This design was run with a modified .lib file in place of the original IHP SG13G2 PDK's. Gate delays, capacitances and power were changed (see the excerpt below), so these are not the results of the original IHP SG13G2. The PDK's .lef, .gds and wire RC files are unchanged.

--- src/rtl/multicycle_control_pkg.sv ---
// Shared encodings for the multi-cycle MIPS control sequencer.
package mips_ctrl_pkg;

    // Sequencer states; codes 12-15 are unused and recover to StFetch.
    typedef enum logic [3:0] {
        StFetch    = 4'd0,
        StDecode   = 4'd1,
        StMemAddr  = 4'd2,
        StMemRead  = 4'd3,
        StMemWb    = 4'd4,
        StMemWrite = 4'd5,
        StExecute  = 4'd6,
        StRWb      = 4'd7,
        StBranch   = 4'd8,
        StJump     = 4'd9,
        StAddiEx   = 4'd10,
        StAddiWb   = 4'd11
    } state_e;

    // Opcodes from instr[31:26].
    localparam logic [5:0] OpR    = 6'b000000;
    localparam logic [5:0] OpLw   = 6'b100011;
    localparam logic [5:0] OpSw   = 6'b101011;
    localparam logic [5:0] OpBeq  = 6'b000100;
    localparam logic [5:0] OpJ    = 6'b000010;
    localparam logic [5:0] OpAddi = 6'b001000;

    typedef enum logic [1:0] {
        AluAdd   = 2'b00,
        AluSub   = 2'b01,
        AluFunct = 2'b10
    } alu_op_e;

    typedef enum logic [1:0] {
        SrcBRt    = 2'b00,
        SrcBFour  = 2'b01,
        SrcBImm   = 2'b10,
        SrcBImmSh = 2'b11
    } alu_src_b_e;

    typedef enum logic [1:0] {
        PcAlu    = 2'b00,
        PcAluOut = 2'b01,
        PcJump   = 2'b10
    } pc_source_e;

    // All datapath controls produced from the current state.
    typedef struct packed {
        logic       pc_write;
        logic       pc_write_cond;
        logic       pc_en;
        pc_source_e pc_source;
        logic       i_or_d;
        logic       mem_read;
        logic       mem_write;
        logic       ir_write;
        logic       reg_dst;
        logic       mem_to_reg;
        logic       reg_write;
        logic       alu_src_a;
        alu_src_b_e alu_src_b;
        alu_op_e    alu_op;
    } ctrl_t;

    function automatic logic is_supported(input logic [5:0] op);
        return (op == OpR) || (op == OpLw) || (op == OpSw) ||
               (op == OpBeq) || (op == OpJ) || (op == OpAddi);
    endfunction

endpackage

--- src/rtl/multicycle_control_if.sv ---
// Control bus between the sequencer (master) and the datapath (slave).
interface multicycle_control_if;
    logic [5:0] opcode;
    logic       zero;
    logic       mem_ready;
    logic       pc_write;
    logic       pc_write_cond;
    logic       pc_en;
    logic [1:0] pc_source;
    logic       i_or_d;
    logic       mem_read;
    logic       mem_write;
    logic       ir_write;
    logic       reg_dst;
    logic       mem_to_reg;
    logic       reg_write;
    logic       alu_src_a;
    logic [1:0] alu_src_b;
    logic [1:0] alu_op;
    logic       illegal;
    logic [3:0] state;

    modport master (
        input  opcode, zero, mem_ready,
        output pc_write, pc_write_cond, pc_en, pc_source, i_or_d, mem_read, mem_write,
               ir_write, reg_dst, mem_to_reg, reg_write, alu_src_a, alu_src_b, alu_op,
               illegal, state
    );

    modport slave (
        output opcode, zero, mem_ready,
        input  pc_write, pc_write_cond, pc_en, pc_source, i_or_d, mem_read, mem_write,
               ir_write, reg_dst, mem_to_reg, reg_write, alu_src_a, alu_src_b, alu_op,
               illegal, state
    );
endinterface

--- src/rtl/multicycle_control_output_decode.sv ---
// Moore output decode: maps the sequencer state to datapath controls.
module ctrl_output_decode
    import mips_ctrl_pkg::*;
(
    input  state_e state,
    input  logic   zero,
    output ctrl_t  ctrl
);

    // Per-state control table; FETCH strobes assume the mem_ready cycle and are
    // qualified by the top level.
    always_comb begin
        ctrl = '0;
        unique case (state)
            StFetch: begin
                ctrl.mem_read  = 1'b1;
                ctrl.alu_src_b = SrcBFour;
                ctrl.ir_write  = 1'b1;
                ctrl.pc_write  = 1'b1;
            end
            StDecode: begin
                ctrl.alu_src_b = SrcBImmSh;
            end
            StMemAddr: begin
                ctrl.alu_src_a = 1'b1;
                ctrl.alu_src_b = SrcBImm;
            end
            StMemRead: begin
                ctrl.mem_read = 1'b1;
                ctrl.i_or_d   = 1'b1;
            end
            StMemWb: begin
                ctrl.mem_to_reg = 1'b1;
                ctrl.reg_write  = 1'b1;
            end
            StMemWrite: begin
                ctrl.mem_write = 1'b1;
                ctrl.i_or_d    = 1'b1;
            end
            StExecute: begin
                ctrl.alu_src_a = 1'b1;
                ctrl.alu_op    = AluFunct;
            end
            StRWb: begin
                ctrl.reg_dst   = 1'b1;
                ctrl.reg_write = 1'b1;
            end
            StBranch: begin
                ctrl.alu_src_a     = 1'b1;
                ctrl.alu_op        = AluSub;
                ctrl.pc_write_cond = 1'b1;
                ctrl.pc_source     = PcAluOut;
            end
            StJump: begin
                ctrl.pc_write  = 1'b1;
                ctrl.pc_source = PcJump;
            end
            StAddiEx: begin
                ctrl.alu_src_a = 1'b1;
                ctrl.alu_src_b = SrcBImm;
            end
            StAddiWb: begin
                ctrl.reg_write = 1'b1;
            end
            default: ctrl = '0;
        endcase
        // zero only matters where pc_write_cond is set, i.e. BRANCH.
        ctrl.pc_en = ctrl.pc_write | (ctrl.pc_write_cond & zero);
    end

endmodule

--- src/rtl/multicycle_control.sv ---
// Multi-cycle MIPS sequencer: FETCH/DECODE/EXECUTE/MEM/WB over 3-5 cycles.
module multicycle_control
    import mips_ctrl_pkg::*;
(
    input logic               clk,
    input logic               reset,
    multicycle_control_if.master bus
);

    state_e     state_q, state_d;
    logic [5:0] op_q, op_d;
    ctrl_t      dec_ctrl;
    ctrl_t      out_ctrl;
    logic       illegal_raw;

    // State and latched opcode register, synchronous reset.
    always_ff @(posedge clk) begin
        if (reset) begin
            state_q <= StFetch;
            op_q    <= '0;
        end else begin
            state_q <= state_d;
            op_q    <= op_d;
        end
    end

    // Next-state logic; opcode is captured in DECODE and op_q used afterwards.
    always_comb begin
        state_d = state_q;
        op_d    = op_q;
        unique case (state_q)
            StFetch: begin
                if (bus.mem_ready) state_d = StDecode;
            end
            StDecode: begin
                op_d = bus.opcode;
                case (bus.opcode)
                    OpLw, OpSw: state_d = StMemAddr;
                    OpR:        state_d = StExecute;
                    OpBeq:      state_d = StBranch;
                    OpJ:        state_d = StJump;
                    OpAddi:     state_d = StAddiEx;
                    default:    state_d = StFetch;
                endcase
            end
            StMemAddr: begin
                if (op_q == OpLw)      state_d = StMemRead;
                else if (op_q == OpSw) state_d = StMemWrite;
                else                   state_d = StFetch;
            end
            StMemRead: begin
                if (bus.mem_ready) state_d = StMemWb;
            end
            StMemWb:    state_d = StFetch;
            StMemWrite: begin
                if (bus.mem_ready) state_d = StFetch;
            end
            StExecute:  state_d = StRWb;
            StRWb:      state_d = StFetch;
            StBranch:   state_d = StFetch;
            StJump:     state_d = StFetch;
            StAddiEx:   state_d = StAddiWb;
            StAddiWb:   state_d = StFetch;
            default:    state_d = StFetch;
        endcase
    end

    ctrl_output_decode u_output_decode (
        .state (state_q),
        .zero  (bus.zero),
        .ctrl  (dec_ctrl)
    );

    // Output stage: hold fetch write strobes until memory completes, force 0 in reset.
    always_comb begin
        out_ctrl    = dec_ctrl;
        illegal_raw = (state_q == StDecode) && !is_supported(bus.opcode);
        if ((state_q == StFetch) && !bus.mem_ready) begin
            out_ctrl.ir_write = 1'b0;
            out_ctrl.pc_write = 1'b0;
            out_ctrl.pc_en    = 1'b0;
        end
        if (reset) begin
            out_ctrl    = '0;
            illegal_raw = 1'b0;
        end
    end

    assign bus.pc_write      = out_ctrl.pc_write;
    assign bus.pc_write_cond = out_ctrl.pc_write_cond;
    assign bus.pc_en         = out_ctrl.pc_en;
    assign bus.pc_source     = out_ctrl.pc_source;
    assign bus.i_or_d        = out_ctrl.i_or_d;
    assign bus.mem_read      = out_ctrl.mem_read;
    assign bus.mem_write     = out_ctrl.mem_write;
    assign bus.ir_write      = out_ctrl.ir_write;
    assign bus.reg_dst       = out_ctrl.reg_dst;
    assign bus.mem_to_reg    = out_ctrl.mem_to_reg;
    assign bus.reg_write     = out_ctrl.reg_write;
    assign bus.alu_src_a     = out_ctrl.alu_src_a;
    assign bus.alu_src_b     = out_ctrl.alu_src_b;
    assign bus.alu_op        = out_ctrl.alu_op;
    assign bus.illegal       = illegal_raw;
    assign bus.state         = reset ? 4'd0 : state_q;

endmodule

--- src/flat_wrapper.sv ---
// flat-port wrapper written by rule: the top's interface ports become plain ports
module multicycle_control_flat import mips_ctrl_pkg::*;
  (clk, reset, bus_opcode, bus_zero, bus_mem_ready, bus_pc_write, bus_pc_write_cond, bus_pc_en, bus_pc_source, bus_i_or_d, bus_mem_read, bus_mem_write, bus_ir_write, bus_reg_dst, bus_mem_to_reg, bus_reg_write, bus_alu_src_a, bus_alu_src_b, bus_alu_op, bus_illegal, bus_state);
  multicycle_control_if bus_i ();
  input logic clk;
  input logic reset;
  input wire logic [$bits(bus_i.opcode)-1:0] bus_opcode;
  input wire logic [$bits(bus_i.zero)-1:0] bus_zero;
  input wire logic [$bits(bus_i.mem_ready)-1:0] bus_mem_ready;
  output wire logic [$bits(bus_i.pc_write)-1:0] bus_pc_write;
  output wire logic [$bits(bus_i.pc_write_cond)-1:0] bus_pc_write_cond;
  output wire logic [$bits(bus_i.pc_en)-1:0] bus_pc_en;
  output wire logic [$bits(bus_i.pc_source)-1:0] bus_pc_source;
  output wire logic [$bits(bus_i.i_or_d)-1:0] bus_i_or_d;
  output wire logic [$bits(bus_i.mem_read)-1:0] bus_mem_read;
  output wire logic [$bits(bus_i.mem_write)-1:0] bus_mem_write;
  output wire logic [$bits(bus_i.ir_write)-1:0] bus_ir_write;
  output wire logic [$bits(bus_i.reg_dst)-1:0] bus_reg_dst;
  output wire logic [$bits(bus_i.mem_to_reg)-1:0] bus_mem_to_reg;
  output wire logic [$bits(bus_i.reg_write)-1:0] bus_reg_write;
  output wire logic [$bits(bus_i.alu_src_a)-1:0] bus_alu_src_a;
  output wire logic [$bits(bus_i.alu_src_b)-1:0] bus_alu_src_b;
  output wire logic [$bits(bus_i.alu_op)-1:0] bus_alu_op;
  output wire logic [$bits(bus_i.illegal)-1:0] bus_illegal;
  output wire logic [$bits(bus_i.state)-1:0] bus_state;
  assign bus_i.opcode = bus_opcode;
  assign bus_i.zero = bus_zero;
  assign bus_i.mem_ready = bus_mem_ready;
  assign bus_pc_write = bus_i.pc_write;
  assign bus_pc_write_cond = bus_i.pc_write_cond;
  assign bus_pc_en = bus_i.pc_en;
  assign bus_pc_source = bus_i.pc_source;
  assign bus_i_or_d = bus_i.i_or_d;
  assign bus_mem_read = bus_i.mem_read;
  assign bus_mem_write = bus_i.mem_write;
  assign bus_ir_write = bus_i.ir_write;
  assign bus_reg_dst = bus_i.reg_dst;
  assign bus_mem_to_reg = bus_i.mem_to_reg;
  assign bus_reg_write = bus_i.reg_write;
  assign bus_alu_src_a = bus_i.alu_src_a;
  assign bus_alu_src_b = bus_i.alu_src_b;
  assign bus_alu_op = bus_i.alu_op;
  assign bus_illegal = bus_i.illegal;
  assign bus_state = bus_i.state;
  multicycle_control u_core (.clk(clk), .reset(reset), .bus(bus_i));
endmodule
--- config.mk ---
export PLATFORM = ihp-sg13g2
export DESIGN_NAME = multicycle_control_flat
export DESIGN_NICKNAME = d
export VERILOG_FILES = /design/src/rtl/multicycle_control_pkg.sv /design/src/rtl/multicycle_control_if.sv /design/src/rtl/multicycle_control_output_decode.sv /design/src/rtl/multicycle_control.sv /design/src/flat_wrapper.sv
export SDC_FILE = /design/constraint.sdc
export NUM_CORES = 1
export LEC_CHECK = 0
export ABC_AREA = 1
export BUFFER_PORTS_ARGS = -buffer_cell sg13g2_buf_1
export CAP_MARGIN = 10
export CORE_AREA = 18 18 81 84
export CTS_BUF_LIST = sg13g2_buf_4 sg13g2_buf_8
export DETAILED_ROUTE_END_ITERATION = 8
export DIE_AREA = 0 0 99 102
export GPL_ROUTABILITY_DRIVEN = 0
export GPL_TIMING_DRIVEN = 0
export LIB_FILES = /design/modified/sg13g2_stdcell_typ_1p20V_25C.lib
export PLACE_DENSITY_LB_ADDON = 0.08
export SETUP_SLACK_MARGIN = 0.3
export SYNTH_ARGS = -nofsm -noshare
export SYNTH_HDL_FRONTEND = slang
export SYNTH_SLANG_ARGS = --single-unit
--- constraint.sdc ---
create_clock -name clk -period 0.9 [get_ports clk]
set_input_delay 0 -clock clk [delete_from_list [all_inputs] [get_ports clk]]
set_output_delay 0 -clock clk [all_outputs]
set_load 0.02 [all_outputs]
--- ihp-sg13g2_excerpts/config.mk ---
# Excerpt of ihp-sg13g2/config.mk
# A value set with ?= is a default, which the design's own settings replace.
export DONT_USE_CELLS += \
sg13g2_lgcp_1 \
sg13g2_sighold \
sg13g2_slgcp_1 \
sg13g2_dfrbp_2
export IO_PLACER_V ?= Metal2
export IO_PLACER_H ?= Metal3
export CORE_MARGIN ?= 17.5
export PLACE_DENSITY ?= 0.65
export MIN_ROUTING_LAYER    ?= Metal2
export MAX_ROUTING_LAYER    ?= Metal5
--- ihp-sg13g2_excerpts/tech.lef ---
# Excerpt of ihp-sg13g2/lef/sg13g2_tech.lef
LAYER Metal2
  TYPE ROUTING ;
  DIRECTION VERTICAL ;
  PITCH 0.48 ;
  WIDTH 0.20 ;
END Metal2
LAYER Metal3
  TYPE ROUTING ;
  DIRECTION HORIZONTAL ;
  PITCH 0.42 ;
  WIDTH 0.20 ;
END Metal3
LAYER Metal4
  TYPE ROUTING ;
  DIRECTION VERTICAL ;
  PITCH 0.48 ;
  WIDTH 0.20 ;
END Metal4
LAYER Metal5
  TYPE ROUTING ;
  DIRECTION HORIZONTAL ;
  PITCH 0.42 ;
  WIDTH 0.20 ;
END Metal5
# Excerpt of ihp-sg13g2/lef/sg13g2_stdcell.lef
SITE CoreSite
  CLASS CORE ;
  SIZE 0.48 BY 3.78 ;
END CoreSite
--- ihp-sg13g2_excerpts/setRC.tcl ---
# Excerpt of ihp-sg13g2/setRC.tcl
# kohm/um and pF/um, for estimates until the routed wires are extracted.
set_layer_rc -layer Metal2 -resistance 2.53519E-03 -capacitance 1.69121E-04
set_layer_rc -layer Metal3 -resistance 1.54329E-03 -capacitance 1.82832E-04
set_layer_rc -layer Metal4 -resistance 6.31424E-04 -capacitance 1.66454E-04
set_layer_rc -layer Metal5 -resistance 6.84051E-04 -capacitance 8.57431E-05
set_wire_rc -signal -resistance 2.07259E-03 -capacitance 1.73072E-04
set_wire_rc -clock -resistance 2.48603E-03 -capacitance 1.44812E-04
--- ihp-sg13g2_excerpts/modified/cells.lib ---
/* modified .lib (not the original values) */
/* An excerpt, not the whole library; the values are the modified ones that the flow read. It holds,
   for a selection of cell families, the type with the most total area after synthesis of the first
   run. Some cells of the worst setup path after layout of the first run are included. Delay tables
   are given for some arcs of that path, cut to the rows and columns near its slews and loads. The
   other tables are samples, cut to their first index points. Everything else is left out. */
/* /design/modified/sg13g2_stdcell_typ_1p20V_25C.lib (modified) */
library (sg13g2_stdcell_typ_1p20V_25C) {
  delay_model : table_lookup;
  capacitive_load_unit (1,pf);
  leakage_power_unit : "1pW";
  time_unit : "1ns";
  voltage_unit : "1V";
  nom_voltage : 1.2;
  power_lut_template (POWER_7x7ds1) {
    variable_1 : input_transition_time;
    variable_2 : total_output_net_capacitance;
  }
  lu_table_template (TIMING_DELAY_7x7ds1) {
    variable_1 : input_net_transition;
    variable_2 : total_output_net_capacitance;
  }
  power_lut_template (passive_POWER_7x1ds1) {
    variable_1 : input_transition_time;
  }
  cell (sg13g2_a21oi_1) {
    area : 9.072;
    cell_leakage_power : 58.3833;
    pin (Y) {
      direction : "output";
      function : "!((A1*A2)+B1)";
      timing () {
        related_pin : "A1";
        timing_sense : negative_unate;
        timing_type : combinational;
        cell_rise (TIMING_DELAY_7x7ds1) {
          index_1 ("0.0186, 0.0966, 0.174");
          index_2 ("0.001, 0.0234, 0.039");
          values ( \
            "0.0351826, 0.134027, 0.201552", \
            "0.0544859, 0.158371, 0.226214", \
            "0.0650524, 0.178839, 0.247545" \
          );
        }
      }
      internal_power () {
        related_pin : "B1";
        rise_power (POWER_7x7ds1) {
          index_1 ("0.0186, 0.0966, 0.174");
          index_2 ("0.001, 0.0234");
          values ( \
            "0.00205045, 0.00245955", \
            "0.0019961, 0.00223201", \
            "0.0021369, 0.00216202" \
          );
        }
      }
    }
    pin (A1) {
      direction : "input";
      capacitance : 0.00346601;
    }
    pin (A2) {
      direction : "input";
      capacitance : 0.00350691;
    }
    pin (B1) {
      direction : "input";
      capacitance : 0.00331003;
    }
  }
  cell (sg13g2_and2_1) {
    area : 9.072;
    cell_leakage_power : 112.84;
    pin (X) {
      direction : "output";
      function : "(A*B)";
      timing () {
        related_pin : "A";
        timing_sense : positive_unate;
        timing_type : combinational;
        cell_rise (TIMING_DELAY_7x7ds1) {
          index_1 ("0.0186, 0.0966, 0.174");
          index_2 ("0.001, 0.0234, 0.039");
          values ( \
            "0.0510491, 0.104013, 0.137664", \
            "0.0758351, 0.129549, 0.163141", \
            "0.0921005, 0.14645, 0.180217" \
          );
        }
      }
    }
    pin (A) {
      direction : "input";
      capacitance : 0.00211032;
    }
    pin (B) {
      direction : "input";
      capacitance : 0.00210498;
    }
  }
  cell (sg13g2_buf_1) {
    area : 7.2576;
    cell_leakage_power : 67.2934;
    pin (X) {
      direction : "output";
      function : "A";
    }
    pin (A) {
      direction : "input";
      capacitance : 0.00235393;
    }
  }
  cell (sg13g2_buf_2) {
    area : 9.072;
    pin (X) {
      direction : "output";
      function : "A";
      timing () {
        related_pin : "A";
        timing_sense : positive_unate;
        timing_type : combinational;
        cell_rise (TIMING_DELAY_7x7ds1) {
          index_1 ("0.0186, 0.0966, 0.174");
          index_2 ("0.001, 0.0468, 0.078");
          values ( \
            "0.0364444, 0.0820313, 0.110479", \
            "0.0607805, 0.10707, 0.135486", \
            "0.0765265, 0.123779, 0.152238" \
          );
        }
      }
    }
    pin (A) {
      direction : "input";
      capacitance : 0.00272403;
    }
  }
  cell (sg13g2_dfrbpq_1) {
    area : 48.9888;
    cell_leakage_power : 224.627;
    pin (Q) {
      direction : "output";
      function : "IQ";
    }
    pin (CLK) {
      direction : "input";
      capacitance : 0.00229883;
      internal_power () {
        rise_power (passive_POWER_7x1ds1) {
          index_1 ("0.0186, 0.0966, 0.174");
          values ( \
            "0.0106049, 0.0102341, 0.0102594" \
          );
        }
      }
    }
    pin (D) {
      direction : "input";
      capacitance : 0.00117828;
    }
    pin (RESET_B) {
      direction : "input";
      capacitance : 0.00422193;
    }
    ff (IQ,IQN) {
      clear : "RESET_B'";
      clocked_on : "CLK";
      next_state : "D";
    }
  }
  cell (sg13g2_dfrbpq_2) {
    area : 50.8032;
    pin (Q) {
      direction : "output";
      function : "IQ";
      timing () {
        related_pin : "CLK";
        timing_sense : non_unate;
        timing_type : rising_edge;
        cell_rise (TIMING_DELAY_7x7ds1) {
          index_1 ("0.0186, 0.0966, 0.174");
          index_2 ("0.001, 0.0468");
          values ( \
            "0.133983, 0.191396", \
            "0.164022, 0.221428", \
            "0.184572, 0.241965" \
          );
        }
      }
    }
    pin (CLK) {
      direction : "input";
      capacitance : 0.00230662;
    }
    pin (D) {
      direction : "input";
      capacitance : 0.00118132;
    }
    pin (RESET_B) {
      direction : "input";
      capacitance : 0.0042585;
    }
    ff (IQ,IQN) {
      clear : "RESET_B'";
      clocked_on : "CLK";
      next_state : "D";
    }
  }
  cell (sg13g2_inv_1) {
    area : 5.4432;
    cell_leakage_power : 43.4722;
    pin (Y) {
      direction : "output";
      function : "!(A)";
    }
    pin (A) {
      direction : "input";
      capacitance : 0.00220794;
    }
  }
  cell (sg13g2_inv_4) {
    area : 10.8864;
    pin (Y) {
      direction : "output";
      function : "!(A)";
      timing () {
        related_pin : "A";
        timing_sense : negative_unate;
        timing_type : combinational;
        cell_fall (TIMING_DELAY_7x7ds1) {
          index_1 ("0.0186, 0.0966");
          index_2 ("0.001, 0.0936");
          values ( \
            "0.0188669, 0.0836526", \
            "0.0370971, 0.136505" \
          );
        }
      }
    }
    pin (A) {
      direction : "input";
      capacitance : 0.00864025;
    }
  }
  cell (sg13g2_nand2_1) {
    area : 7.2576;
    cell_leakage_power : 72.3086;
    pin (Y) {
      direction : "output";
      function : "!(A*B)";
    }
    pin (A) {
      direction : "input";
      capacitance : 0.00305909;
    }
    pin (B) {
      direction : "input";
      capacitance : 0.00315681;
    }
  }
  cell (sg13g2_nand3_1) {
    area : 9.072;
    pin (Y) {
      direction : "output";
      function : "!(A*B*C)";
      timing () {
        related_pin : "A";
        timing_sense : negative_unate;
        timing_type : combinational;
        cell_fall (TIMING_DELAY_7x7ds1) {
          index_1 ("0.0186, 0.0966");
          index_2 ("0.001, 0.0234, 0.039");
          values ( \
            "0.0404152, 0.165824, 0.251442", \
            "0.063867, 0.199715, 0.28582" \
          );
        }
      }
    }
    pin (A) {
      direction : "input";
      capacitance : 0.00305256;
    }
    pin (B) {
      direction : "input";
      capacitance : 0.00319006;
    }
    pin (C) {
      direction : "input";
      capacitance : 0.00315792;
    }
  }
  cell (sg13g2_nor2_1) {
    area : 7.2576;
    cell_leakage_power : 48.9249;
    pin (Y) {
      direction : "output";
      function : "!(A+B)";
      internal_power () {
        related_pin : "B";
        rise_power (POWER_7x7ds1) {
          index_1 ("0.0186, 0.0966");
          index_2 ("0.001, 0.0234");
          values ( \
            "0.00311319, 0.00369548", \
            "0.00299693, 0.00334247" \
          );
        }
      }
    }
    pin (A) {
      direction : "input";
      capacitance : 0.00231092;
    }
    pin (B) {
      direction : "input";
      capacitance : 0.00221849;
    }
  }
  cell (sg13g2_nor2_2) {
    area : 10.8864;
    pin (Y) {
      direction : "output";
      function : "!(A+B)";
      timing () {
        related_pin : "B";
        timing_sense : negative_unate;
        timing_type : combinational;
        cell_rise (TIMING_DELAY_7x7ds1) {
          index_1 ("0.0186, 0.0966");
          index_2 ("0.001, 0.0234, 0.039");
          values ( \
            "0.0332352, 0.106269, 0.155123", \
            "0.0551958, 0.142569, 0.19252" \
          );
        }
      }
    }
    pin (A) {
      direction : "input";
      capacitance : 0.00441052;
    }
    pin (B) {
      direction : "input";
      capacitance : 0.00425928;
    }
  }
  cell (sg13g2_o21ai_1) {
    area : 9.072;
    cell_leakage_power : 70.9184;
    pin (Y) {
      direction : "output";
      function : "!((A1+A2)*B1)";
      timing () {
        related_pin : "A1";
        timing_sense : negative_unate;
        timing_type : combinational;
        cell_rise (TIMING_DELAY_7x7ds1) {
          index_1 ("0.0186, 0.0966");
          index_2 ("0.001, 0.0234");
          values ( \
            "0.0688467, 0.230336", \
            "0.0982087, 0.263713" \
          );
        }
      }
    }
    pin (A1) {
      direction : "input";
      capacitance : 0.00316926;
    }
    pin (A2) {
      direction : "input";
      capacitance : 0.00314016;
    }
    pin (B1) {
      direction : "input";
      capacitance : 0.00301705;
    }
  }
  cell (sg13g2_tiehi) {
    area : 7.2576;
    cell_leakage_power : 35.4203;
    pin (L_HI) {
      direction : "output";
      function : "1";
    }
  }
}
The following results are with the modified .lib, not the original.
* Use of the excerpt's cells after synthesis of the first run
Instances and area:
- dfrbpq_1 | number 10, area of all instances 489.9 sq um
- nor2_1 | number 26, area of all instances 188.7 sq um
- a21oi_1 | number 18, area of all instances 163.3 sq um
- nand2_1 | number 19, area of all instances 137.9 sq um
- inv_1 | number 18, area of all instances 98.0 sq um
- nand3_1 | number 8, area of all instances 72.6 sq um
- o21ai_1 | number 8, area of all instances 72.6 sq um
- nor2_2 | number 4, area of all instances 43.5 sq um
- buf_1 | number 3, area of all instances 21.8 sq um
- and2_1 | number 2, area of all instances 18.1 sq um
- buf_2 | number 1, area of all instances 9.1 sq um
- tiehi | number 1, area of all instances 7.3 sq um
- types not in the excerpt (7) | number 13, area of all instances 132.5 sq um
- total | number 131, area of all instances 1455.1 sq um

* Worst setup path after layout of the first run, arc by arc
Extracted parasitics: loads include the wires, and delays are computed at the effective capacitance, not at the whole load.
Start of the path: path type reg2out, clock arrival at the launching flip-flop 0.1047 ns
Arc by arc:
- dfrbpq_2 | arc CLK to Q, transitions rise to rise, input wire delay 0.0000 ns, input slew 0.0244 ns, fanout 3, load capacitance 0.0199 pF, cell delay 0.1598 ns
- inv_4 | arc A to Y, transitions rise to fall, input wire delay 0.0003 ns, input slew 0.0422 ns, fanout 2, load capacitance 0.0077 pF, cell delay 0.0298 ns
- nor2_2 | arc B to Y, transitions fall to rise, input wire delay 0.0000 ns, input slew 0.0186 ns, fanout 2, load capacitance 0.0134 pF, cell delay 0.0736 ns
- buf_2 | arc A to X, transitions rise to rise, input wire delay 0.0002 ns, input slew 0.0765 ns, fanout 1, load capacitance 0.0095 pF, cell delay 0.0630 ns
- inv_4 | arc A to Y, transitions rise to fall, input wire delay 0.0000 ns, input slew 0.0212 ns, fanout 2, load capacitance 0.0153 pF, cell delay 0.0296 ns
- nor2_2 | arc A to Y, transitions fall to rise, input wire delay 0.0002 ns, input slew 0.0206 ns, fanout 2, load capacitance 0.0086 pF, cell delay 0.0670 ns
- buf_2 | arc A to X, transitions rise to rise, input wire delay 0.0000 ns, input slew 0.0561 ns, fanout 2, load capacitance 0.0108 pF, cell delay 0.0579 ns
- nand3_1 | arc A to Y, transitions rise to fall, input wire delay 0.0001 ns, input slew 0.0222 ns, fanout 1, load capacitance 0.0047 pF, cell delay 0.0622 ns
- nor3_2 | arc C to Y, transitions fall to rise, input wire delay 0.0000 ns, input slew 0.0674 ns, fanout 1, load capacitance 0.0060 pF, cell delay 0.0896 ns
- buf_2 | arc A to X, transitions rise to rise, input wire delay 0.0001 ns, input slew 0.0849 ns, fanout 1, load capacitance 0.0234 pF, cell delay 0.0796 ns
End of the path: arrival 0.8182 ns, data required time 0.9000 ns, slack 0.0818 ns

The following results are with the modified .lib, not the original.
==> results of run 1 <==
==> path summary, 6_finish.rpt <==
path	cells past startpoint	slack, ns	end
worst max-delay path	9	0.08	bus_illegal
worst min-delay path	3	0.05	u_core.op_q[4]
worst max register to register	11	0.09	u_core.op_q[0]
worst min register to register	2	0.28	u_core.op_q[0]
==> per-stage QoR <==
step | util [%] | setup TNS (ns) | setup WS (ns)
after floorplan | - | 0 | 0.183
after global placement | 45.7 | 0 | 0.0634
after detailed placement | 46.0 | -0.0771 | -0.0451
final | 64.5 | 0 | 0.0818
after global routing | 64.5 | 0 | 0.0210
after CTS | 55.6 | 0 | 0.104
==> synthesized netlist by cell type, types with 2 or more instances <==
master	count	area (µm²)
sg13g2_dfrbpq_1	10	490
sg13g2_nand3_1	8	72.6
sg13g2_nand2_1	19	138
sg13g2_inv_1	18	98.0
sg13g2_and2_1	2	18.1
sg13g2_o21ai_1	8	72.6
sg13g2_nor3_1	3	27.2
sg13g2_inv_2	3	21.8
sg13g2_buf_1	3	21.8
sg13g2_nor2_1	26	189
sg13g2_nor2_2	4	43.5
sg13g2_a21oi_1	18	163
sg13g2_nor2b_1	2	18.1
sg13g2_nor3_2	2	32.7
==> registers in the layout (all words and copies together), names as in the netlist <==
| name | count |
|---|---|
| u_core.state_q | 4 |
| u_core.op_q | 6 |
==> final cells by class <==
type                       count  area, µm²
buffer                         4       63.5
clock buffer                   3       43.5
inverter                      21        151
tie                           10       72.6
sequential                    10        497
multi-input combinational     95        924
timing repair buffer          87        836
fill                         209       1420
==> kinds of logic (layout without fill, tap and decap cells) <==
| group | after synthesis | count (layout) | synth area share (%) |
|---|---|---|---|
| buffers and inverters | 25 | 115 | 10.3 |
| AOI/OAI and AO/OA | 27 | 27 | 17.1 |
| and+or+nand+nor | 68 | 68 | 38.4 |
| DFF | 10 | 10 | 33.7 |
| other | 1 | 10 | 0.499 |
==> what timing repair did <==
action / 4_1_cts / 5_1_grt
setup buffers: 30 / 24
pin swaps: 9 / 16
gates resized for setup: 29 / 40
setup endpoints to repair: 28 / 28
==> placed cells by master (no fill, tap or decap) <==
cell,synthesis,layout
sg13g2_nor2_1,26,12
sg13g2_nor2b_1,2,1
sg13g2_a21oi_2,0,6
sg13g2_nand3_1,8,8
sg13g2_a21o_1,1,1
sg13g2_dfrbpq_1,10,6
sg13g2_inv_2,3,5
sg13g2_buf_8,0,9
sg13g2_inv_1,18,11
sg13g2_tiehi,1,10
sg13g2_dfrbpq_2,0,4
sg13g2_nor2b_2,0,1
sg13g2_a21oi_1,18,12
sg13g2_o21ai_1,8,8
sg13g2_buf_1,3,51
sg13g2_nand2_1,19,13
sg13g2_nand2_2,0,6
sg13g2_buf_16,0,1
sg13g2_inv_4,0,5
sg13g2_and2_1,2,2
sg13g2_nand4_1,1,1
sg13g2_buf_2,1,30
sg13g2_nand2b_1,1,1
sg13g2_nor2_2,4,18
sg13g2_buf_4,0,3
sg13g2_nor3_1,3,2
sg13g2_nor3_2,2,3
==> routing by layer <==
metal	share of wire [%]	wire, µm	vias up	GRT usage, %
Metal1	-	-	611	-
Metal2	55	2550	535	15.9
Metal3	38	1770	58	7.69
Metal4	7.6	353	0	0.423
Metal5	0	0	-	0
==> power groups by stage <==
stage / sequential [mW] / clock (mW) / combinational (mW)
floorplan: 0.802 / 0 / 0.535
global placement: 0.817 / 0 / 0.719
detailed placement: 0.818 / 0 / 0.736
CTS: 0.814 / 0.263 / 1.08
global route: 0.832 / 0.289 / 1.59
finish: 0.822 / 0.267 / 1.47
==> worst max-delay path, stage by stage, from the launching register on <==
cell,delay [ns]
sg13g2_dfrbpq_2,0.16
sg13g2_inv_4,0.03
sg13g2_nor2_2,0.07
sg13g2_buf_2,0.06
sg13g2_inv_4,0.03
sg13g2_nor2_2,0.07
sg13g2_buf_2,0.06
sg13g2_nand3_1,0.06
sg13g2_nor3_2,0.09
sg13g2_buf_2,0.08
==> metrics list, run 1 <==
- The final-report max-slew violation count came to 0.
- The max-fanout violation count was 0.
* Number of library cell types mapped by synthesis: 19
* Number of antenna repair diodes: 0
- Number of instances in the placed design: 173
- Synthesized cell area: 0.00146 mm²
- Share of layout cells above drive strength 1: 39.6%
- Switching share of power: 31.9%
- Final setup violation count: 0
- Relative to the synthesized area, the layout overhead comes to 77.8%.
* Dpl cell area: between 0.0015 and 0.002 mm²
* TritonCTS clock tree: done
- After the last flow step, the layout net total stands at 242.
- Number of search-and-repair iterations in the first detailed-routing pass: 4
- STA classifies the critical path endpoint as a primary output.
- Final design instance area without fill: 0.00259 mm²
* Source of the critical timing path: u_core.state_q[0]
- Number of buffers created by CTS: 3
* Maximum number of pins on one net before global-route repair: 9
- CTS root buf: sg13g2_buf_4
* Worst Tran Pin Value: 0.190 ns
- Net switching power figure: 815 µW
- For this configuration, the core starts out at a cell density of 36.3%.
* Full die area: 0.0101 mm²
- Seq cells post-synth: 10
- The clock drives 10 sinks.
- Via count: 1204
* Via density per instance: around 5.2
- Dividing the detail-routed wire length by the instance count gives between 20 and 25 µm.
* Power per standard cell area: 988 mW/mm²
- Internal Power: 1.74 mW
- At the later pin of the worst-skew pair, clock insertion delay measures 0.11 ns.
- The flow inserted 0 tap cells.
* Setup crit start kind: flip-flop
- After layout, the worst path uses about nine tenths of the clock period.
- Core Area: 0.00401 mm²
- Maximum clock rate: 1220 MHz
- Outcome: complete, no violations
- GR Overflow Total: 0
- The startpoint identified for the worst register-to-register timing path is u_core.state_q[0].
- The number of antenna violations at the first check in global routing came to 0.
* Kind of critical path: flip-flop to primary output
* I/O Pins: 32
- Sequential elements use 33.7% of the synthesized area.
- The finished layout holds between 200 and 250 standard cells, fillers aside.
* Worst max-slew margin expressed relative to the limit: between 90% and 100%
* Total wirelength of the detailed-routed design: 4.67 mm
- Standard-cell rows: 17
- The detail route stage leaves a number of antenna-violating nets equal to 0.
- Portion of total power attributed to sequential cells: 32.2%
- A synthesized cell averages 11.1 µm².
- Max-cap violations in this run came to 0.
- Clk pwr share: 10.4%
* RSZ-0062 raised after global routing: yes
* First-pass GRT wire length: around 6.5 mm
* Top_reg_cell synth: sg13g2_dfrbpq_1
- In this run the worst hold path is classified as input port to flip-flop.
* Part of the total power dissipated in combinational logic: roughly 57%
- Count of synthesis-stage warnings from yosys: 1
- Buffers inserted to repair hold after CTS numbered 0.
- Count of buffers from port buffering: 31
* Start point of the worst min-delay path: bus_opcode[4]
- Data on the critical path is required at its endpoint by roughly 0.90 ns.
- Global routing used under 10% of the available tracks.
- After the first detailed-routing iteration, the DRC count stood at between 100 and 150.
* Width of the die: ~100 µm
* Deepest level of the CTS H-tree: 1
* Count of unresolved DRC violations after routing: 0
* Worst endpoint data arrival time: a little over 0.8 ns
- Cell count after synthesis: 131
- Detailed placement finished with a half-perimeter wire length of 2.86 mm.
- The design draws between 2 and 3 mW.
- The final hold violation count came to 0.
* Max VDD drop: 5.91 mV
- The longest clock path from root to sink contains 2 buffers.
- Clock-pin slew was measured on the worst setup and hold paths at 0.02 ns.
- Along the worst path, the maximum fanout reaches 3.
- Measured along the y axis, the die boundary spans about 100 µm.
* Static leakage: ~67 nW
- On the final layout, the worst clock skew is between 0.002 and 0.003 ns.
- The clock period could shrink to between 0.8 and 0.9 ns.
- Final Hold Slack: about 0.050 ns
- The via count of the first global-routing pass was 1076.
Power figures use the tool's default switching activity.
==> run 2: changes to the inputs <==
--- a/config.mk
+++ b/config.mk
@@ -7,5 +7,5 @@
 export LEC_CHECK = 0
 export ABC_AREA = 1
-export BUFFER_PORTS_ARGS = -buffer_cell sg13g2_buf_1
+export BUFFER_PORTS_ARGS = -buffer_cell sg13g2_buf_2
 export CAP_MARGIN = 10
 export CORE_AREA = 18 18 81 84
==> constraint.sdc (replaced) <==
create_clock -name clk -period 0.9 [get_ports clk]
set_input_delay 0.09 -clock clk [delete_from_list [all_inputs] [get_ports clk]]
set_output_delay 0.09 -clock clk [all_outputs]
set_load 0.02 [all_outputs]
The following results are with the modified .lib, not the original.
==> run 2 against run 1 <==
  * Clock skew is 0.0016 ns lower
  * Sequential power increased by 1%
  * Global-route usage is 0.23 points higher
  * Sequential share of layout area decreased by 1.1 points
  * Register-to-register slack lost 0.03 ns
  * Critical endpoint is now bus_pc_en
  * Largest cell class is now non-clock buffers
  * Largest power group unchanged
==> metrics list, run 2 (synthesized netlist as in run 1, its figures left out) <==
- Outcome: complete, no violations (unchanged)
* Maximum clock rate: 1150 MHz (was 1220 MHz)
- Number of max-slew violations in the final report: 0 (unchanged)
* Metal4 track utilization from global routing: 0% (was 0.423%)
* Pins over their fanout limit: 0 (unchanged)
- The final hold violation count came to 0 (unchanged).
- Post-DP HPWL: 2.98 mm (was 2.86 mm)
- The clock network fraction of design power was 9.0% (was 10.4%).
* CTS root buf: sg13g2_buf_4 (unchanged)
* Max VDD drop: 8.51 mV (was 5.91 mV)
- The via density per instance came to 5.21 (was 5.23).
- The share of total power in sequential cells was 28.9% (was 32.2%).
* Core Area: 0.00401 mm² (unchanged)
- The residual overflow from global routing was 0 (unchanged).
- The fraction of the core area covered by cells at the end of the flow came to 68.4% (was 64.5%).
- RSZ-0062 raised after global routing: yes (unchanged).
* Width of the die: 99 µm (unchanged)
* Initial antenna violation count: 0 (unchanged)
- Flip-flop count of the largest register after layout: 6 (unchanged)
- The critical-path maximum fanout was 4 (was 3).
- Placement-stage worst setup slack: -0.0485 ns (was -0.0451 ns)
- Largest regs: u_core.op_q x6, u_core.state_q x4 (unchanged)
- Part of the total power dissipated in combinational logic: 62.1% (was 57.4%)
- The worst hold path class is input port to flip-flop (unchanged).
- Clk_skew: 0.00107 ns (was 0.00270 ns)
- The area of all placed cells without fillers was 0.00274 mm² (was 0.00259 mm²).
- The sum of negative setup slack is 0 ns (unchanged).
- Standard-cell rows: 17 (unchanged)
* Via count: 1251 (was 1204)
- The number of tap instances was 0 (unchanged).
- Global-route track usage on Metal3: 8.84% (was 7.69%)
- Global-route usage over all layers: 6.01% (was 5.78%)
- Most common cell after layout, fill and taps aside: sg13g2_buf_1 (unchanged)
* Remaining number of nets flagged by the antenna check after routing: 0 (unchanged)
- The busiest layer in global routing is Metal2 (unchanged).
* Deepest level of the CTS H-tree: 1 (unchanged)
- The switching fraction of total power came to 31.7% (was 31.9%).
- The die footprint is 0.0101 mm² (unchanged).
- TritonCTS clock tree: done (unchanged)
- Highest-count cells in the layout ignoring fill and taps: sg13g2_buf_1 (47), sg13g2_buf_2 (44), sg13g2_nor2_2 (19) (was sg13g2_buf_1 (51), sg13g2_buf_2 (30), sg13g2_nor2_2 (18))
- The minimum clock period was 0.867 ns (was 0.818 ns).
* Worst max-slew margin expressed relative to the limit: 92.7% (was 92.4%)
- The number of DRC markers after the initial detailed-route iteration came to 142 (was 117).
* Power per standard cell area: 1050 mW/mm² (was 988 mW/mm²)
- The first-pass iteration count of the detailed router came to 4 (unchanged).
* Layout-stage area growth over the synthesis result: 88.4% (was 77.8%)
- The sum of internal, switching and leakage power was 2.87 mW (was 2.56 mW).
- Sinks on Clock Net: 10 (unchanged)
- The pin slew with the least headroom to its limit is 0.183 ns (was 0.190 ns).
- Internal Power: 1.96 mW (was 1.74 mW)
- The net switching power figure came to 910 µW (was 815 µW).
* Initial cell density of the core: 36.3% (unchanged)
* Worst endpoint data arrival time: 0.78 ns (was 0.82 ns)
- The worst setup path category is flip-flop to primary output (unchanged).
- Final Hold Slack: 0.125 ns (was 0.0502 ns)
- The fraction of the cycle the final worst path needs was 96.3% (was 90.9%).
* Die H: 102 µm (unchanged)
* Count of unresolved DRC violations after routing: 0 (unchanged)
* Register name with the most flops: u_core.op_q (unchanged)
- Count of buffers from port buffering: 31 (unchanged)
- Number of instances in the placed design: 173 (unchanged)
- I/O Pins: 32 (unchanged)
- The largest net degree at the start of global routing was 9 (unchanged).
* Number of buffers on the longest clock path: 2 (unchanged)
* First-pass GRT wire length: 6.77 mm (was 6.48 mm)
* Static leakage: 62.1 nW (was 66.5 nW)
- Final setup violation count: 0 (unchanged)
- Average wire length per cell after detail routing: 21.6 µm (was 20.3 µm)
* Number of antenna repair diodes: 0 (unchanged)
* Total wirelength of the detailed-routed design: 5.18 mm (was 4.67 mm)
- Clock transition at the register clock pins on the worst setup and hold paths after CTS: 0.03 ns (was 0.02 ns)
- Number of buffers created by CTS: 3 (unchanged)
- Nets: 252 (was 242)
- Metal2 capacity usage during global routing: 15.9% (unchanged)
- The number of max-cap violations is 0 (unchanged).
- Min setup slack post-route: 0.0333 ns (was 0.0818 ns)
- The number of standard cells in the final layout excluding fillers came to 240 (was 230).
- The clock latency on the worst-skew pair came to 0.10 ns (was 0.11 ns).
* Fillers: 208 (was 209)
- Number of global-route vias before repair: 1110 (was 1076)
- The data required time of the worst path came to 0.81 ns (was 0.90 ns).
* Type of element capturing the critical path: primary output (unchanged)
- The placed instance area was 0.00190 mm² (was 0.00185 mm²).
- The startpoint type of the worst setup path was a flip-flop (unchanged).
* Share of layout cells above drive strength 1: 46.7% (was 39.6%)
## run 2: critical path, cell delays in order (launching register included)
cell and delay [ns]:
sg13g2_dfrbpq_2 0.17, sg13g2_inv_4 0.04, sg13g2_nor2_2 0.07, sg13g2_inv_4 0.05
sg13g2_buf_8 0.05, sg13g2_buf_8 0.04, sg13g2_nor2_2 0.06, sg13g2_nor2_2 0.06
sg13g2_inv_4 0.03, sg13g2_a21o_1 0.05, sg13g2_buf_2 0.06
## run 2: power groups by stage
stage | Combinational [mW] | Clock [mW] | Sequential (mW)
after global placement | 0.767 | 0 | 0.816
after CTS | 1.13 | 0.264 | 0.823
after detailed placement | 0.789 | 0 | 0.818
final | 1.78 | 0.258 | 0.830
after floorplan | 0.540 | 0 | 0.801
after global routing | 1.89 | 0.279 | 0.837
## run 2: repair_timing
item                       CTS  global route
pin swaps                   17            23
setup endpoints to repair   30            31
hold endpoints to repair     0             0
gates cloned                 0             0
hold buffers                 0             0
setup buffers               36            28
gates resized for setup     25            37
## run 2: layout make-up
cell class	instances	area, µm²	share of cell area [%]
Timing Repair Buffer	97	949	34.6
Buffer	4	70.8	2.58
Inverter	21	169	6.15
Sequential cell	10	497	18.1
Tie cell	10	72.6	2.65
Clock buffer	3	43.5	1.59
Multi-Input combinational cell	95	940	34.3
## run 2: path summary, 6_finish.rpt
path / cells past startpoint / startpoint / end / slack [ns]
setup reg to reg: 11 / u_core.state_q[2] / u_core.state_q[2] / 0.06
hold reg to reg: 2 / u_core.op_q[0] / u_core.op_q[0] / 0.28
setup / recovery: 10 / u_core.state_q[0] / bus_pc_en / 0.03
hold / removal: 2 / reset / u_core.state_q[3] / 0.12
## run 2: layer usage
layer	wire (µm)	part of all wire (%)	vias to the layer above
Metal5	0	0	-
Metal4	332	6.4	0
Metal3	2050	40	47
Metal2	2800	54	571
Metal1	-	-	633
==> run 3: changes to the inputs <==
- BUFFER_PORTS_ARGS: -buffer_cell sg13g2_buf_2 -> -buffer_cell sg13g2_buf_1
- SKIP_CTS_REPAIR_TIMING: not set -> 1
The following results are with the modified .lib, not the original.
==> run 3 against run 2 <==
  * The flow now finishes with violations (negative setup slack)
  * Design area is 14% lower
  * Sequential share of layout area is 2.9 points higher
  * Sequential power is 1% lower
  * Via count is 14% lower
  * First-iteration DRC count is 46% lower
  * Critical path type unchanged
  * Highest routed layer unchanged
==> metrics list, run 3 (synthesized netlist as in run 1, its figures left out) <==
- R2R Setup Slk: 0.07 ns (was 0.06 ns)
* CTS root buf: sg13g2_buf_4 (unchanged)
* Number of max-slew violations in the final report: 0 (unchanged)
- The first-pass iteration count of the detailed router came to 4 (unchanged).
* Count of unresolved DRC violations after routing: 0 (unchanged)
* Setup crit start kind: flip-flop (unchanged)
- The area of all placed cells without fillers came to 0.00236 mm² (was 0.00274 mm²).
* Max_cap viols: 0 (unchanged)
- Min setup slack post-route: -0.00335 ns (was 0.0333 ns)
- The number of tap instances was 0 (unchanged).
- Kind of critical path: flip-flop to primary output (unchanged)
- The worst-case headroom to the max-slew limit was 91.8% (was 92.7%).
* Final hold vios: 0 (unchanged)
- The worst min-delay path endpoint was u_core.op_q[4] (was u_core.state_q[3]).
- The slowest cell on the critical path was sg13g2_dfrbpq_2 (unchanged).
- The leakage dissipation was 70.9 nW (was 62.1 nW).
* Worst endpoint data arrival time: 0.81 ns (was 0.78 ns)
* Dpl cell area: 0.00185 mm² (was 0.00190 mm²)
- The worst flop-to-flop path endpoint is u_core.state_q[1] (was u_core.state_q[2]).
* Worst Tran Pin Value: 0.206 ns (was 0.183 ns)
- The per-cell routed wire length is 19.9 µm (was 21.6 µm).
* Type of element capturing the critical path: primary output (unchanged)
* Width of the die: 99 µm (unchanged)
* Reg2Reg Launch Point: u_core.state_q[1] (was u_core.state_q[2])
- The via count of the first global-routing pass is 992 (was 1110).
* Nets: 220 (was 252)
- The final routed wirelength across all metal layers was 4.13 mm (was 5.18 mm).
- Period utilisation layout: 100% (was 96.3%)
- The worst clock skew was 0.000553 ns (was 0.00107 ns).
- The CTS clock-pin slew for the worst setup and hold paths came to 0.02 ns (was 0.03 ns).
- The initial core utilization was 36.3% (unchanged).
- Max VDD drop: 5.59 mV (was 8.51 mV)
- Sinks on Clock Net: 10 (unchanged)
- Layout-stage area growth over the synthesis result: 62.1% (was 88.4%)
* Area taken by multi-input logic gates: 911 µm² (was 940 µm²)
* Largest stage delay on the critical path: 0.16 ns (was 0.17 ns)
- Maximum number of pins on one net before global-route repair: 9 (unchanged)
- The area of the placeable core is 0.00401 mm² (unchanged).
- Setup TNS: -0.00335 ns (was 0 ns)
- The achievable clock frequency came to 1110 MHz (was 1150 MHz).
* Share of layout cells above drive strength 1: 39.9% (was 46.7%)
* Period minus WS final: 0.903 ns (was 0.867 ns)
- Metal4 Routed Length: 135 µm (was 332 µm)
- Flip-flop count of the largest register after layout: 6 (unchanged)
- Largest regs: u_core.op_q x6, u_core.state_q x4 (unchanged).
* TritonCTS clock tree: done (unchanged)
* Via density per instance: 5.20 (was 5.21)
- First-pass GRT wire length: 5.58 mm (was 6.77 mm)
- The critical-path maximum fanout was 4 (unchanged).
- I/O Pins: 32 (unchanged)
- The number of DRC markers after the initial detailed-route iteration is 77 (was 142).
- WHS Path Cells: 3 (was 2)
- Min-Delay Path Class: input port to flip-flop (unchanged)
* CP required: 0.81 ns (about the same)
* Highest-count cells in the layout ignoring fill and taps: sg13g2_buf_1 (37), sg13g2_buf_2 (25), sg13g2_nor2_2 (21) (was sg13g2_buf_1 (47), sg13g2_buf_2 (44), sg13g2_nor2_2 (19))
- The number of filler instances in the final layout is 247 (was 208).
* Number of buffers created by CTS: 3 (unchanged)
- Pins over their fanout limit: 0 (unchanged)
- Skew-Pair Late Insertion Delay: 0.10 ns (about the same)
- The Metal3 layer wire length in the routed design is 1.81 mm (was 2.05 mm).
- The total via count in the routed design is 1081 (was 1251).
* Count of cells along the worst register-to-register path: 9 (was 11)
- Deepest level of the CTS H-tree: 1 (unchanged)
* Most common cell after layout, fill and taps aside: sg13g2_buf_1 (unchanged)
* Number of buffers on the longest clock path: 2 (unchanged)
- The worst hold path startpoint was bus_opcode[4] (was reset).
- Failing checks: negative setup slack
* Standard-cell rows: 17 (unchanged)
- Full die area: 0.0101 mm² (unchanged)
- Outcome: finished with violations (was complete, no violations).
* Post-DP HPWL: 2.92 mm (was 2.98 mm)
- The worst setup slack before clock tree synthesis came to -0.0567 ns (was -0.0485 ns).
* Die H: 102 µm (unchanged)
- Register name with the most flops: u_core.op_q (unchanged)
- The count of input and output buffers came to 31 (unchanged).
* Metal2 Wirelength: 2.19 mm (was 2.80 mm)
- The number of antenna violations at the first check in global routing came to 0 (unchanged).
* Remaining number of nets flagged by the antenna check after routing: 0 (unchanged)
* Ordered list of cells on the worst path: inv_4, nor2_2, inv_4, nor2_2, nand3_1, nor3_2, buf_2 (was inv_4, nor2_2, inv_4, buf_8, buf_8, nor2_2, nor2_2, inv_4, a21o_1, buf_2)
* Final setup violation count: 1 (was 0)
* Reg area: 497 µm² (unchanged)
* Power per standard cell area: 985 mW/mm² (was 1050 mW/mm²)
- RSZ-0062 raised after global routing: yes (unchanged).
- Global-route usage over all layers: 4.87% (was 6.01%)
- Number of antenna repair diodes: 0 (unchanged)
* GR Overflow Total: 0 (unchanged)
run 3: changes by cell type in the layout (fill, tap and decap cells not counted), moves of 5 or more:
cell            change
sg13g2_buf_2       -19
sg13g2_buf_1       -10
sg13g2_nand2_1      +5
sg13g2_nand2_2      -5
run 3: per-layer routing:
metal / GRT usage (%) / share of wire, % / up-vias
Metal5: 0 / 0 / -
Metal4: 0 / 3.3 / 0
Metal2: 12.0 / 53 / 485
Metal3: 7.84 / 44 / 29
Metal1: - / - / 567
run 3: report_power, final:
part           total (mW)  internal [mW]  switching [mW]
Sequential          0.822          0.762          0.0599
Clock               0.258          0.166          0.0920
Combinational        1.24          0.646           0.597
Total                2.32           1.57           0.748
run 3: layout make-up:
cell class | count | share of cell area, %
clock buffer | 3 | 1.85
inverter | 21 | 6.46
tie | 10 | 3.08
buffer | 4 | 2.08
timing repair buffer | 65 | 26.8
sequential | 10 | 21.1
multi-input combinational | 95 | 38.6
run 3: critical path: cells and delay by family, from the launching register on:
| family | cells | cell delay (ns) |
|---|---|---|
| flip-flops | 1 | 0.16 |
| buffers and inverters | 3 | 0.17 |
| AND/OR/NAND/NOR | 4 | 0.38 |
run 3: worst max path at each step:
stage               slack, ns               from  depth (start not counted)        endpoint
global route            -0.07  u_core.state_q[0]                          7     bus_illegal
finish                 -0.003  u_core.state_q[0]                          7     bus_illegal
detailed placement      -0.06  u_core.state_q[0]                          8  u_core.op_q[0]
CTS                     -0.11  u_core.state_q[0]                          7     bus_illegal
global placement         0.02  u_core.state_q[0]                          7     bus_illegal
floorplan                0.09  u_core.state_q[3]                          7       bus_pc_en
run 3: metrics by stage:
step	hold slack [ns]	util [%]	total power, mW	std cells
6_report	0.128	58.8	2.32	208
5_1_grt	0.142	58.8	2.46	208
4_1_cts	0.133	47.1	1.82	176
3_5_place_dp	0.242	46.0	1.56	173
3_3_place_gp	0.232	45.7	1.54	171
2_1_floorplan	0.139	-	1.34	140
